$ cat src/rtl/dtw_pkg.sv
// ---------------------------------------------------------------------------
// dtw_pkg
// Shared definitions for the DTW result filter:
//   - dtw_state_e : filter FSM state encoding (exposed on the debug port)
//   - W_QID/W_POS/W_VAL : word index of each field inside a 3-word record
//   - MATCH_BIT   : bit of the third output word that carries the match flag
// Helper functions classify states of the read phase.
// ---------------------------------------------------------------------------
package dtw_pkg;

  typedef enum logic [2:0] {
    ST_IDLE    = 3'd0,
    ST_RD_QID  = 3'd1,
    ST_RD_POS  = 3'd2,
    ST_RD_VAL  = 3'd3,
    ST_OUT_QID = 3'd4,
    ST_OUT_POS = 3'd5,
    ST_OUT_VAL = 3'd6
  } dtw_state_e;

  localparam logic [1:0] W_QID = 2'd0;
  localparam logic [1:0] W_POS = 2'd1;
  localparam logic [1:0] W_VAL = 2'd2;

  localparam int MATCH_BIT = 31;

  // True in the three states that pop one FIFO word each.
  function automatic logic is_read_state(input dtw_state_e s);
    return (s == ST_RD_QID) || (s == ST_RD_POS) || (s == ST_RD_VAL);
  endfunction

  // Record word index that a read state captures.
  function automatic logic [1:0] read_index(input dtw_state_e s);
    logic [1:0] idx;
    case (s)
      ST_RD_POS: idx = W_POS;
      ST_RD_VAL: idx = W_VAL;
      default:   idx = W_QID;
    endcase
    return idx;
  endfunction

endpackage

$ cat src/rtl/dtw_axis_out_reg.sv
// ---------------------------------------------------------------------------
// dtw_axis_out_reg
// Single-entry AXI-Stream output register. Holds tdata/tlast/tvalid.
// Ports:
//   clk, rst      : clock, asynchronous active-low reset (clears everything)
//   load_i        : capture data_i/last_i and raise tvalid
//   data_i,last_i : beat to load
//   clear_i       : drop tvalid/tlast (data is kept)
//   tdata_o, tlast_o, tvalid_o : registered stream outputs
// The owner only loads/clears on a completed handshake, so the outputs stay
// stable while the sink stalls.
// ---------------------------------------------------------------------------
module dtw_axis_out_reg #(
  parameter int AXIS_WIDTH = 32
) (
  input  logic                  clk,
  input  logic                  rst,
  input  logic                  load_i,
  input  logic [AXIS_WIDTH-1:0] data_i,
  input  logic                  last_i,
  input  logic                  clear_i,
  output logic [AXIS_WIDTH-1:0] tdata_o,
  output logic                  tlast_o,
  output logic                  tvalid_o
);

  logic [AXIS_WIDTH-1:0] tdata_q;
  logic                  tlast_q;
  logic                  tvalid_q;

  always_ff @(posedge clk or negedge rst) begin
    if (!rst) begin
      tdata_q  <= '0;
      tlast_q  <= 1'b0;
      tvalid_q <= 1'b0;
    end else if (load_i) begin
      tdata_q  <= data_i;
      tlast_q  <= last_i;
      tvalid_q <= 1'b1;
    end else if (clear_i) begin
      tlast_q  <= 1'b0;
      tvalid_q <= 1'b0;
    end
  end

  assign tdata_o  = tdata_q;
  assign tlast_o  = tlast_q;
  assign tvalid_o = tvalid_q;

endmodule

$ cat src/rtl/dtw_result_filter.sv
// ---------------------------------------------------------------------------
// dtw_result_filter
// Reads 3-word DTW result records {qid, position, minval} from an FWFT FIFO,
// flags a match when minval <= threshold, counts records and matches, and
// re-emits each record as a 3-beat AXI-Stream packet:
//   qid, position, {match, 15'b0, minval}  (tlast on the third beat)
// Build option: define DTW_FILTER_DROP_EN to discard non-matching records
// (they are still counted in n_records).
// Ports:
//   clk, rst           : clock, asynchronous active-low reset
//   enable             : allows a new record read to start from IDLE
//   threshold          : unsigned match limit, sampled when minval is popped
//   res_fifo_rden/empty/data : FWFT FIFO pop, empty flag, head word
//   m_axis_tdata/tvalid/tready/tlast : AXI-Stream master
//   busy               : FSM not in IDLE
//   n_records, n_match : wrapping 32-bit record / match counters
//   cnt_preset, cnt_preset_val : load both counters with a value
//   dbg_state          : current FSM state
// Stream handshake: a beat transfers on a clock edge where tvalid && tready;
// once tvalid is raised the beat (tdata/tlast) is held until that edge.
// ---------------------------------------------------------------------------
module dtw_result_filter
  import dtw_pkg::*;
#(
  parameter int WIDTH      = 16,
  parameter int AXIS_WIDTH = 32
) (
  input  logic                  clk,
  input  logic                  rst,
  input  logic                  enable,
  input  logic [WIDTH-1:0]      threshold,
  output logic                  res_fifo_rden,
  input  logic                  res_fifo_empty,
  input  logic [AXIS_WIDTH-1:0] res_fifo_data,
  output logic [AXIS_WIDTH-1:0] m_axis_tdata,
  output logic                  m_axis_tvalid,
  input  logic                  m_axis_tready,
  output logic                  m_axis_tlast,
  output logic                  busy,
  output logic [31:0]           n_records,
  output logic [31:0]           n_match,
  input  logic                  cnt_preset,
  input  logic [31:0]           cnt_preset_val,
  output logic [2:0]            dbg_state
);

  dtw_state_e state_q, state_d;

  logic [AXIS_WIDTH-1:0] qid_q, pos_q, val_q;
  logic [31:0]           n_records_q, n_records_d;
  logic [31:0]           n_match_q, n_match_d;

  logic                  rd_fire;
  logic                  hs;
  logic                  cap_en;
  logic [1:0]            cap_idx;
  logic [AXIS_WIDTH-1:0] cap_data;
  logic [WIDTH-1:0]      minval;
  logic                  match;
  logic [AXIS_WIDTH-1:0] val_word;

  logic                  out_load;
  logic [AXIS_WIDTH-1:0] out_data;
  logic                  out_last;
  logic                  out_clear;

  // Match decision on the head word while in RD_VAL; only used on a pop.
  assign minval = res_fifo_data[WIDTH-1:0];
  assign match  = (minval <= threshold);
  assign hs     = m_axis_tvalid && m_axis_tready;

  always_comb begin
    val_word            = '0;
    val_word[WIDTH-1:0] = minval;
    val_word[MATCH_BIT] = match;
  end

  // A read state pops only when the FIFO shows data, so rden never
  // coincides with empty.
  assign rd_fire       = is_read_state(state_q) && !res_fifo_empty;
  assign res_fifo_rden = rd_fire;
  assign cap_en        = rd_fire;
  assign cap_idx       = read_index(state_q);
  assign cap_data      = (state_q == ST_RD_VAL) ? val_word : res_fifo_data;

  // Next state and output-register control.
  always_comb begin
    state_d   = state_q;
    out_load  = 1'b0;
    out_data  = '0;
    out_last  = 1'b0;
    out_clear = 1'b0;
    case (state_q)
      ST_IDLE: begin
        if (enable) state_d = ST_RD_QID;
      end
      ST_RD_QID: begin
        if (rd_fire) state_d = ST_RD_POS;
      end
      ST_RD_POS: begin
        if (rd_fire) state_d = ST_RD_VAL;
      end
      ST_RD_VAL: begin
        if (rd_fire) begin
`ifdef DTW_FILTER_DROP_EN
          if (!match) begin
            state_d = ST_IDLE;
          end else begin
            out_load = 1'b1;
            out_data = qid_q;
            state_d  = ST_OUT_QID;
          end
`else
          out_load = 1'b1;
          out_data = qid_q;
          state_d  = ST_OUT_QID;
`endif
        end
      end
      ST_OUT_QID: begin
        if (hs) begin
          out_load = 1'b1;
          out_data = pos_q;
          state_d  = ST_OUT_POS;
        end
      end
      ST_OUT_POS: begin
        if (hs) begin
          out_load = 1'b1;
          out_data = val_q;
          out_last = 1'b1;
          state_d  = ST_OUT_VAL;
        end
      end
      ST_OUT_VAL: begin
        if (hs) begin
          out_clear = 1'b1;
          state_d   = ST_IDLE;
        end
      end
      default: state_d = ST_IDLE;
    endcase
  end

  // Counters advance in the RD_VAL pop cycle; a preset takes priority.
  always_comb begin
    n_records_d = n_records_q;
    n_match_d   = n_match_q;
    if (cnt_preset) begin
      n_records_d = cnt_preset_val;
      n_match_d   = cnt_preset_val;
    end else if (rd_fire && (state_q == ST_RD_VAL)) begin
      n_records_d = n_records_q + 32'd1;
      if (match) n_match_d = n_match_q + 32'd1;
    end
  end

  always_ff @(posedge clk or negedge rst) begin
    if (!rst) begin
      state_q     <= ST_IDLE;
      n_records_q <= '0;
      n_match_q   <= '0;
    end else begin
      state_q     <= state_d;
      n_records_q <= n_records_d;
      n_match_q   <= n_match_d;
    end
  end

  // Record capture, same cycle as the pop.
  always_ff @(posedge clk or negedge rst) begin
    if (!rst) begin
      qid_q <= '0;
      pos_q <= '0;
      val_q <= '0;
    end else if (cap_en) begin
      case (cap_idx)
        W_QID:   qid_q <= cap_data;
        W_POS:   pos_q <= cap_data;
        W_VAL:   val_q <= cap_data;
        default: ;
      endcase
    end
  end

  dtw_axis_out_reg #(
    .AXIS_WIDTH(AXIS_WIDTH)
  ) u_out_reg (
    .clk      (clk),
    .rst      (rst),
    .load_i   (out_load),
    .data_i   (out_data),
    .last_i   (out_last),
    .clear_i  (out_clear),
    .tdata_o  (m_axis_tdata),
    .tlast_o  (m_axis_tlast),
    .tvalid_o (m_axis_tvalid)
  );

  assign busy      = (state_q != ST_IDLE);
  assign n_records = n_records_q;
  assign n_match   = n_match_q;
  assign dbg_state = state_q;

endmodule

$ cat config.mk
export PLATFORM = asap7
export DESIGN_NAME = dtw_result_filter
export DESIGN_NICKNAME = d
export VERILOG_FILES = /design/src/rtl/dtw_pkg.sv /design/src/rtl/dtw_axis_out_reg.sv /design/src/rtl/dtw_result_filter.sv
export SDC_FILE = /design/constraint.sdc
export NUM_CORES = 1
export LEC_CHECK = 0
export ABC_AREA = 0
export BUFFER_PORTS_ARGS = -buffer_cell BUFx2_ASAP7_75t_R
export CELL_PAD_IN_SITES_DETAIL_PLACEMENT = 1
export CELL_PAD_IN_SITES_GLOBAL_PLACEMENT = 1
export CORE_ASPECT_RATIO = 0.8
export CORE_MARGIN = 1.2
export CORE_UTILIZATION = 35
export CORNER = WC
export DETAILED_ROUTE_END_ITERATION = 6
export PLACE_DENSITY_LB_ADDON = 0.2
export SLEW_MARGIN = 5
export SYNTH_ARGS = -nofsm -noshare
export SYNTH_HDL_FRONTEND = slang
export SYNTH_SLANG_ARGS = --single-unit
export TNS_END_PERCENT = 50
$ cat constraint.sdc
# times in ps, capacitances in fF
create_clock -name clk -period 595 [get_ports clk]
set_clock_uncertainty 15 [all_clocks]
set_input_delay 59.5 -clock clk [delete_from_list [all_inputs] [get_ports clk]]
set_output_delay 59.5 -clock clk [all_outputs]
set_load 2 [all_outputs]
Word-level counts from Yosys, hierarchy flattened
Index checks and enable logic that the tools add are counted.

Output and inout bits: 103. Input bits: 86. Logic and storage cells: 72. Register bits after elaboration: 197.

Mux-type cells: 27. Reduce and logical (&&, ||, !) cells: 18. Eq/ne operators: 15. Magnitude comparators: 1. $add $sub $neg: 2.

Operator list (count): 32-bit two-way mux (9); 32-bit case mux with 3 select lines (1); 32-bit by 1-bit adder with 32-bit output, second input constant (2); 3-bit two-way mux (7); 3-bit case mux with 7 select lines (1); 16-bit <= comparator (1); 2-bit inequality test, second input constant (7); 3-bit equality test, second input constant (3); 2-bit AND reduction (4); 1-bit two-way mux (7); 7-bit AND reduction (1); 3-bit by 2-bit equality test with 1-bit output, second input constant (2); 2-bit nonzero test (3); 2-bit case mux with 2 select lines (1); 3-bit by 1-bit equality test with 1-bit output, second input constant (1); 1-bit logical AND (3); 3-bit logical NOT (1); 3-bit nonzero test (1); 2-bit by 1-bit equality test with 1-bit output, second input constant (1); 2-bit equality test, second input constant (1); 2-bit logical NOT (1); 1-bit logical OR (2); 1-bit case mux with 2 select lines (1); 2-bit OR reduction (1); 1-bit logical NOT (1).

Logic depth before layout (Yosys ltp)
Gate-level depths: netlist (run 1).

Word-level depth: 7. Gate-level depth with buffers: 11. Mapped depth without buffers: 8.

By module
Synthesis (run 1) repeated with hierarchy kept, for this count alone.

Cell total of the unflattened synthesis: 1128. Area, all modules: 161.867 um2.

Modules (own cells, without submodules): dtw_result_filter (cells an instance 985, area each 140.289 um2, instances 1, sequential area each 61.790 um2); dtw_axis_out_reg (cells an instance 143, area each 21.578 um2, instances 1, sequential area each 12.889 um2).

Worst setup path before layout (run 1)
No wires, ideal clock.

Path kind: flip-flop to flip-flop. Start point: reg n_records_q[6] (netlist: n_records[6]). End point: reg n_records_q[31] (netlist: n_records[31]). Setup slack: -26.2 ps. Library setup time: 12.0 ps. Path buffers: 0. Required time: 568.0 ps. Period minus slack after synthesis: 621.2 ps. Stages on the path, launching flop included: 9. Arrival: 594.2 ps. Path through: DFFASRHQNx1 OR4x1 OR4x2 OR5x2 OR5x1 OR2x2 OR3x1 AND3x1 AO21x2.

Longest elaborated chain between the ends: 3.

RTL lines: start, declared (line dtw_result_filter.sv:50) `logic [31:0] n_records_q, n_records_d;`; start signal, assigned (line dtw_result_filter.sv:165) `n_records_q <= n_records_d;`; 32-bit by 1-bit adder with 32-bit output (line dtw_result_filter.sv:153) `n_records_d = n_records_q + 32'd1;`; 32-bit two-way mux (line dtw_result_filter.sv:152) `end else if (rd_fire && (state_q == ST_RD_VAL)) begin`; 32-bit two-way mux (line dtw_result_filter.sv:149) `if (cnt_preset) begin`.

Every way passes these cells. The select of a mux whose other input is x is not followed. A chain may end at the register's enable or synchronous reset.

Worst setup path after layout (run 1)
Start point: reg n_records_q[9] (netlist: n_records[9]). End point: reg n_records_q[31] (netlist: n_records[31]).

Same word-level chain as after synthesis.

==> flow_metrics.env, run 1 <==
export IMPL_ant_nets=0
export IMPL_ir_worst_vdd_mv=2.29
export IMPL_clockBufferDepth=2
export IMPL_syn_area_per_cell_um2=0.142
export IMPL_areaGrowthSynthToFinish_pct=27.9
export IMPL_grt_util_all_layers=0.0947
export IMPL_fill_cells=2916
export IMPL_core_um2=437
export IMPL_ys_warn_count=1
export IMPL_required_ps=686
export IMPL_criticalPathCategory="flip-flop to flip-flop"
export IMPL_synth_comb_area_leader="compound AO/OA/AOI/OAI gates"
export IMPL_die_w_um=25.9
export IMPL_synth_ff_type="DFFASRHQNx1"
export IMPL_crit_path_end_kind="flip-flop"
export IMPL_nets=1693
export IMPL_yosys_area_share_simple=0.173
export IMPL_ys_seq_area_frac=0.483
export IMPL_grt_max_degree=76
export IMPL_p_per_area_mw_per_mm2=6350
export IMPL_grt_pass1_vias=11692
export IMPL_overflow=0
export IMPL_drc=0
export IMPL_htreeDepth=4
export IMPL_m2_length_um=1820
export IMPL_placed_cell_area_um2=183
export IMPL_cts_root_buf="BUFx8"
export IMPL_via_per_inst=7.08
export IMPL_layout_setup_ws_ps=1.78
export IMPL_seqCellArea_um2=74.7
export IMPL_die_h_um=21.2
export IMPL_fmax_ghz=1.69
export IMPL_hold_viol=0
export IMPL_tritoncts="done"
export IMPL_num_antenna_cells=0
export IMPL_timing_slew_headroom=0.414
export IMPL_netlist_instances=1087
export IMPL_firstDrtPassIters=4
export IMPL_rows=69
export IMPL_maxCapViolations=0
export IMPL_drv_slew=0
export IMPL_drt_iter0_drc=265
export IMPL_dieArea_um2=549
export IMPL_gp_congestion=0.577
export IMPL_pre_cts_slack_ps=-4.81
export IMPL_min_period_ps=593
export IMPL_multiInputGateArea_um2=66.4
export IMPL_clkSlewWorstSetupHoldPaths_ps=22
export IMPL_rsz0062_at_grt="yes"
export IMPL_synth_xor_area_share=0.0438
export IMPL_grt_pass1_wl_um=6500
export IMPL_setup_violations_final=0
export IMPL_p_leak_nw=1880
export IMPL_synthAdderAreaFrac=0.000849
export IMPL_m3_length_um=2030
export IMPL_power_total_mw=1.26
export IMPL_netlist_area_um2=155
export IMPL_run_status="finished, final reports clean"
export IMPL_num_vias=12439
export IMPL_synth_compound_area_frac=0.212
export IMPL_hold_path_class="primary input to flip-flop"
export IMPL_wl_per_cell_um=2.45
export IMPL_ys_ff_latch=197
export IMPL_worstPathArrival_ps=684
export IMPL_fin_crit_sh=0.997
export IMPL_ios=189
export IMPL_tightestPinTransition_ps=188
export IMPL_startpoint_type="flip-flop"
export IMPL_wl_um=4310
export IMPL_start_util=0.354
export IMPL_insertion_delay_ps=118
export IMPL_synthArstFlopShare=1.00
export IMPL_cts_buffers=17
export IMPL_hpwlAfterDp_um=3050
export IMPL_drive_above_1_share=0.374
export IMPL_clock_sinks=197
export IMPL_portBuffers=188
export IMPL_dr_wl_m4_um=317
export IMPL_finalInstanceArea_um2=198
export IMPL_ys_types=39
export IMPL_cp_max_fo=3
==> area by class of cell <==
cell class,count,share of cell area
flip-flops and latches,197,0.378
clock buffers,25,0.0324
clock inverters,6,0.00266
inverters,197,0.0440
multi-input cells,626,0.336
tie cells,197,0.0436
repair buffers,371,0.143
well taps,138,0.0204
==> Yosys cell counts (2+ instances only) <==
library cell  number  area share
DFFASRHQNx1      197        0.48
INVx1            196       0.055
AO21x1           122       0.069
BUFx2             63       0.030
AND3x1            59       0.033
OA211x2           51       0.038
AND2x2            46       0.026
NOR2x1            45       0.025
OR3x1             44       0.025
AO221x1           43       0.041
NAND2x1           41       0.023
XNOR2x2           40       0.041
OR2x2             23       0.013
OAI21x1           18       0.014
OA21x2            15      0.0099
OR4x1             14      0.0092
AO31x2             8       0.012
AOI21x1            7      0.0053
AO32x1             6      0.0045
OR4x2              6      0.0045
OR5x1              6      0.0045
AO22x1             5      0.0042
AND5x1             4      0.0030
AOI211x1           4      0.0045
AND4x1             3      0.0020
OR5x2              3      0.0025
AOI221x1           2      0.0026
AOI22x1            2      0.0019
BUFx3              2      0.0011
OA22x2             2      0.0019
XNOR2x1            2      0.0023
==> worst max-delay path, stage by stage (launching register included) <==
cell         delay [ps]
DFFASRHQNx1          97
OR4x1                64
OR4x2                77
OR5x2                86
OR5x1                85
OR2x2                50
OR3x1                44
AND3x1               25
AO21x2               37
==> logic make-up (layout without fill, tap and decap cells) <==
logic type,Yosys count,in the layout
simple gates,295,295
compound gates,288,288
buf+inv,263,599
flops,197,197
xor+xnor,42,42
fa+ha+maj,1,1
other cells,1,197
==> stage by stage <==
stage          TNS [ps]   util  hold slack [ps]  instances
2_1_floorplan     -38.3      -             16.3       1283
3_3_place_gp          0  0.418             71.8       1617
3_5_place_dp      -4.81  0.418             73.8       1617
4_1_cts           -1.61  0.452           0.0523       1751
5_1_grt           -21.9  0.453           0.0632       1757
6_report              0  0.453             3.93       1757
==> path summary, 6_finish.rpt <==
path,end,slack (ps),start,cells past startpoint
max,n_records[31],2,n_records[9],8
min,pos_q[26],4,res_fifo_data[26],4
max reg2reg,n_records[31],2,n_records[9],8
min reg2reg,val_q[22],74,val_q[22],1
max in group asynchronous,n_match[28],461,rst,4
min in group asynchronous,n_match[13],21,rst,4
==> state kept, by name, indices dropped and copies added, names as in the netlist <==
name / count
u_out_reg.tlast_o: 1
qid_q: 32
pos_q: 32
n_records: 32
n_match: 32
u_out_reg.tdata_o: 32
u_out_reg.tvalid_o: 1
dbg_state: 3
val_q: 32
==> metal layers <==
metal / GRT usage / part of all wire / up-vias
M3: 0.182 / 0.47 / 660
M4: 0.0268 / 0.073 / 154
M1: - / - / 4502
M5: 0.0252 / 0.035 / 2
M6: 0 / 0 / 0
M7: 0 / 0 / -
M2: 0.231 / 0.42 / 7121
==> what timing repair did <==
action,CTS,global route
pin swaps,7,8
setup buffers,7,2
hold buffers,96,4
endpoints found under the setup margin,3,7
hold endpoints to repair,202,5
==> power breakdown <==
part	leakage, nW	internal (mW)	switching [mW]
clock	144	0.180	0.124
sequential	447	0.411	0.0436
combinational	1290	0.224	0.271
total	1880	0.815	0.439
==> placed cells by master, fill, tap and decap left out, types with 44 or more instances in the layout <==
| master | count |
|---|---|
| TIEHIx1 | 197 |
| AND3x1 | 59 |
| OR3x1 | 44 |
| DFFASRHQNx1 | 197 |
| NOR2x1 | 44 |
| AO21x1 | 122 |
| OA211x2 | 51 |
| BUFx2 | 351 |
| AND2x2 | 46 |
| INVx1 | 193 |
Power figures use the tool's default switching activity.
==> run 2: changes to the inputs <==
--- a/config.mk
+++ b/config.mk
@@ -11,7 +11,7 @@
 export CELL_PAD_IN_SITES_GLOBAL_PLACEMENT = 1
 export CORE_ASPECT_RATIO = 0.8
 export CORE_MARGIN = 1.2
-export CORE_UTILIZATION = 35
+export CORE_UTILIZATION = 42
 export CORNER = WC
 export DETAILED_ROUTE_END_ITERATION = 6
 export PLACE_DENSITY_LB_ADDON = 0.2
==> constraint.sdc (replaced) <==
# times in ps, capacitances in fF
create_clock -name clk -period 477 [get_ports clk]
set_clock_uncertainty 15 [all_clocks]
set_input_delay 47.7 -clock clk [delete_from_list [all_inputs] [get_ports clk]]
set_output_delay 47.7 -clock clk [all_outputs]
set_load 2 [all_outputs]
==> run 2 against run 1 <==
The flow now finishes with violations (setup timing). Fmax up 0.39%. Combinational power up 42%. Register-to-register slack worse by 120 ps. Global-route usage up 1.9 points. Critical endpoint unchanged. Wire length up 4.0%. Largest power group unchanged. Total power up 32%. Utilization up 14 points. Design area up 6.9%. Sequential power up 24%. Sequential cell count unchanged. Die area down 15%.
==> flow_metrics.env, run 2 (synthesized netlist as in run 1, its figures left out) <==
export IMPL_rsz0062_at_grt="yes"
export IMPL_num_vias=13236
export IMPL_grt_util_all_layers=0.113
export IMPL_cts_buffers=17
export IMPL_grt_max_degree=82
export IMPL_clockBufferDepth=2
export IMPL_drv_slew=0
export IMPL_portBuffers=188
export IMPL_timing_slew_headroom=0.253
export IMPL_required_ps=542
export IMPL_criticalPathCategory="flip-flop to flip-flop"
export IMPL_p_leak_nw=2180
export IMPL_firstDrtPassIters=4
export IMPL_rows=62
export IMPL_core_um2=358
export IMPL_p_per_area_mw_per_mm2=7840
export IMPL_hold_viol=0
export IMPL_clkSlewWorstSetupHoldPaths_ps=21
export IMPL_drt_iter0_drc=372
export IMPL_start_util=0.432
export IMPL_violations="setup timing"
export IMPL_htreeDepth=4
export IMPL_tightestPinTransition_ps=239
export IMPL_run_status="finished with violations"
export IMPL_crit_path_end_kind="flip-flop"
export IMPL_ios=189
export IMPL_grt_pass1_wl_um=6730
export IMPL_drive_above_1_share=0.429
export IMPL_cp_max_fo=3
export IMPL_nets=1831
export IMPL_gp_congestion=0.567
export IMPL_dieArea_um2=466
export IMPL_ir_worst_vdd_mv=5.30
export IMPL_num_antenna_cells=0
export IMPL_grt_pass1_vias=12292
export IMPL_tritoncts="done"
export IMPL_maxCapViolations=0
export IMPL_final_common_cell="BUFx2"
export IMPL_final_cell_mix="BUFx2, DFFASRHQNx1, TIEHIx1, INVx1, AO21x1"
export IMPL_die_h_um=19.6
export IMPL_hpwlAfterDp_um=3030
export IMPL_wl_um=4490
export IMPL_hold_path_class="primary input to async pin"
export IMPL_setup_violations_final=53
export IMPL_min_period_ps=591
export IMPL_worstPathArrival_ps=656
export IMPL_via_per_inst=7.03
export IMPL_clock_sinks=197
export IMPL_insertion_delay_ps=117
export IMPL_drc=0
export IMPL_overflow=0
export IMPL_fmax_ghz=1.69
export IMPL_startpoint_type="flip-flop"
export IMPL_ant_nets=0
export IMPL_areaGrowthSynthToFinish_pct=36.6
export IMPL_fin_crit_sh=1.24
export IMPL_layout_setup_ws_ps=-114
export IMPL_die_w_um=23.8
export IMPL_whs_ps=4.12
export IMPL_wl_per_cell_um=2.38
export IMPL_cts_root_buf="BUFx8"
export IMPL_fin_util=0.590
==> run 2: final timing paths <==
path                               startpoint             to  slack (ps)  cells after the start
max                              n_records[6]  n_records[31]        -114                      8
min                                       rst       val_q[6]           4                      4
max reg2reg                      n_records[6]  n_records[31]        -114                      8
min reg2reg                         val_q[25]      val_q[25]          73                      1
max in group asynchronous                 rst  n_records[16]         335                      4
min in group clk           cnt_preset_val[21]  n_records[21]           5                      4
==> run 2: layer usage <==
| metal | GRT usage | up-vias | routed length, um |
|---|---|---|---|
| M1 | - | 4778 | - |
| M2 | 0.277 | 7431 | 1710 |
| M3 | 0.225 | 884 | 2180 |
| M4 | 0.0288 | 143 | 468 |
| M5 | 0.0242 | 0 | 128 |
| M6 | 0 | 0 | 0 |
| M7 | 0 | - | 0 |
==> run 2: metrics by stage <==
stage                     std cells  worst slack (ps)  cell area [um^2]  TNS [ps]  power [mW]
after floorplan                1283              -139               164     -2705        1.02
after global placement         1692              -100               190     -4582        1.19
after detailed placement       1692              -104               190     -4820        1.20
after CTS                      1856              -110               208     -2607        1.63
after global routing           1882              -124               211     -3448        1.71
final                          1882              -114               211     -2797        1.66
==> run 2: critical path, stage by stage, from the launching register on <==
cell         delay (ps)
DFFASRHQNx1          92
OR4x1                69
OR4x2                75
OR5x2                95
OR5x1                78
OR2x2                46
OAI21x1              19
AND3x1               40
AO21x2               25
==> run 2: cell type report <==
cell class	instances	area (um^2)
fillers	2720	147
repair buffers	509	41.3
well taps	124	3.62
inverters	197	8.76
clock inverters	8	0.773
clock buffers	24	6.39
multi-input cells	626	67.1
flip-flops and latches	197	74.7
tie cells	197	8.62
==> run 2: repair_timing <==
item | in CTS | in global routing
hold buffers | 112 | 2
setup buffers | 19 | 29
pin swaps | 34 | 28
endpoints found under the hold margin | 198 | 2
endpoints found under the setup margin | 127 | 91
cloned | 1 | 3
==> run 2: report_power, final <==
group	switching (mW)	internal (mW)
Combinational	0.366	0.335
Sequential	0.0524	0.513
Clock	0.160	0.228
==> run 3: changes to the inputs <==
--- a/config.mk
+++ b/config.mk
@@ -10,10 +10,11 @@
 export CELL_PAD_IN_SITES_DETAIL_PLACEMENT = 1
 export CELL_PAD_IN_SITES_GLOBAL_PLACEMENT = 1
 export CORE_ASPECT_RATIO = 0.8
-export CORE_MARGIN = 1.2
+export CORE_MARGIN = 1
 export CORE_UTILIZATION = 42
 export CORNER = WC
 export DETAILED_ROUTE_END_ITERATION = 6
+export GPL_TIMING_DRIVEN = 0
 export PLACE_DENSITY_LB_ADDON = 0.2
 export SLEW_MARGIN = 5
 export SYNTH_ARGS = -nofsm -noshare
==> run 3 against run 2 <==
The run still ends with setup timing unresolved. Global-route usage up 0.81 points. Largest cell class unchanged. Largest power group unchanged. Worst hold slack improved by 0.91 ps. Total power is 2.2% lower. Critical path depth unchanged. Critical path type unchanged. Final cell count is 2.3% lower. Utilization decreased by 1.9 points. Sequential cell count unchanged.
==> flow_metrics.env, run 3 (synthesized netlist as in run 1, its figures left out) <==
export IMPL_cts_buffers=17
export IMPL_clkSlewWorstSetupHoldPaths_ps=21
export IMPL_rsz0062_at_grt="yes"
export IMPL_grt_util_all_layers=0.121
export IMPL_hold_path_class="primary input to flip-flop"
export IMPL_drt_iter0_drc=419
export IMPL_r2r_start="n_records[19]"
export IMPL_wl_per_cell_um=2.48
export IMPL_regToRegEndpoint="n_records[31]"
export IMPL_hold_depth=4
export IMPL_die_h_um=19.2
export IMPL_dr_wl_m4_um=473
export IMPL_grt_max_degree=63
export IMPL_ios=189
export IMPL_m2_length_um=1840
export IMPL_ant_nets=0
export IMPL_cts_root_buf="BUFx8"
export IMPL_nets=1787
export IMPL_setup_violations_final=57
export IMPL_clockBufferDepth=2
export IMPL_dp_cells=1599
export IMPL_num_vias=13154
export IMPL_p_leak_nw=2110
export IMPL_grt_pass1_wl_um=6780
export IMPL_power_total_mw=1.62
export IMPL_crit_path_end_kind="flip-flop"
export IMPL_hpwlAfterDp_um=3200
export IMPL_drc=0
export IMPL_hold_viol=0
export IMPL_ir_worst_vdd_mv=6.48
export IMPL_stdcell_count=1839
export IMPL_clock_sinks=197
export IMPL_tritoncts="done"
export IMPL_final_common_cell="BUFx2"
export IMPL_areaGrowthSynthToFinish_pct=34.5
export IMPL_startpoint_type="flip-flop"
export IMPL_firstDrtPassIters=4
export IMPL_via_per_inst=7.15
export IMPL_final_cell_mix="BUFx2, DFFASRHQNx1, TIEHIx1, INVx1, AO21x1"
export IMPL_drv_slew=0
export IMPL_wl_um=4570
export IMPL_criticalPathCategory="flip-flop to flip-flop"
export IMPL_gp_congestion=0.576
export IMPL_rows=63
export IMPL_violations="setup timing"
export IMPL_num_antenna_cells=0
export IMPL_overflow=0
export IMPL_grt_pass1_vias=12243
export IMPL_worstHoldEndpoint="n_records[15]"
export IMPL_run_status="finished with violations"
export IMPL_die_w_um=23.4
export IMPL_required_ps=565
export IMPL_maxCapViolations=0
export IMPL_start_util=0.425
export IMPL_r2r_slack_ps=-123
export IMPL_fin_crit_sh=1.26
export IMPL_worstPathArrival_ps=688
export IMPL_htreeDepth=4
export IMPL_layout_setup_ws_ps=-123
export IMPL_dieArea_um2=449
export IMPL_tightestPinTransition_ps=166
export IMPL_fmax_ghz=1.67
export IMPL_core_um2=364
export IMPL_r2r_cells=8
export IMPL_cp_max_fo=4
export IMPL_drive_above_1_share=0.416
export IMPL_timing_slew_headroom=0.481
export IMPL_portBuffers=187
export IMPL_m3_length_um=2090
export IMPL_hp_start="cnt_preset_val[15]"
export IMPL_insertion_delay_ps=118
export IMPL_p_per_area_mw_per_mm2=7790
export IMPL_min_period_ps=600
==> run 3: metrics by stage <==
stage           util  setup TNS, ps  area, um^2  hold slack (ps)  worst slack, ps
2_1_floorplan      -          -2705         164             4.45             -139
3_3_place_gp   0.497         -52900         181             70.5             -244
3_5_place_dp   0.501          -9879         182             39.8             -180
4_1_cts        0.563          -3391         205           0.0708             -131
5_1_grt        0.572          -3891         208            0.481             -136
6_report       0.572          -3371         208             5.03             -123
==> run 3: power breakdown <==
| part | total (mW) | internal (mW) | switching, mW |
|---|---|---|---|
| logic | 0.677 | 0.318 | 0.358 |
| clock network | 0.372 | 0.213 | 0.159 |
| registers | 0.570 | 0.513 | 0.0563 |
| total | 1.62 | 1.04 | 0.573 |
==> run 3: critical path: stages (launching register included) <==
cell         delay [ps]
DFFASRHQNx1         108
OR3x1                63
OR4x1                65
OR5x2               100
OR5x1                82
OR2x2                46
OR3x1                43
AND3x1               26
AO21x2               37
==> run 3: worst max path at each step <==
stage	startpoint	endpoint	cells past startpoint
6_report	n_records[19]	n_records[31]	8
5_1_grt	n_records[0]	n_records[31]	8
4_1_cts	n_records[0]	n_records[31]	8
3_5_place_dp	n_records[6]	n_records[31]	8
3_3_place_gp	rst	n_records[30]	1
2_1_floorplan	n_records[6]	n_records[31]	8
==> run 3: what timing repair did <==
item / 4_1_cts / 5_1_grt
setup endpoints to repair: 132 / 109
setup buffers: 60 / 23
pin swaps: 47 / 46
gates resized for setup: 87 / 39
hold buffers: 127 / 5
gates cloned: 3 / 1
endpoints found under the hold margin: 222 / 5
==> run 3: area by class of cell <==
class	instances	area, um^2
Buffer	61	6.04
Multi-Input combinational cell	626	67.2
Fill cell	2705	156
Inverter	197	8.73
Timing Repair Buffer	404	31.9
Tie cell	197	8.62
Clock inverter	9	1.06
Sequential cell	197	74.7
Clock buffer	22	5.90
Tap cell	126	3.67
==> run 3: per-layer routing <==
metal	global-route usage	vias to the layer above	part of all wire
M7	0	-	0
M6	0	0	0
M5	0.0341	0	0.035
M4	0.0311	150	0.10
M3	0.232	901	0.46
M2	0.301	7414	0.40
M1	-	4689	-
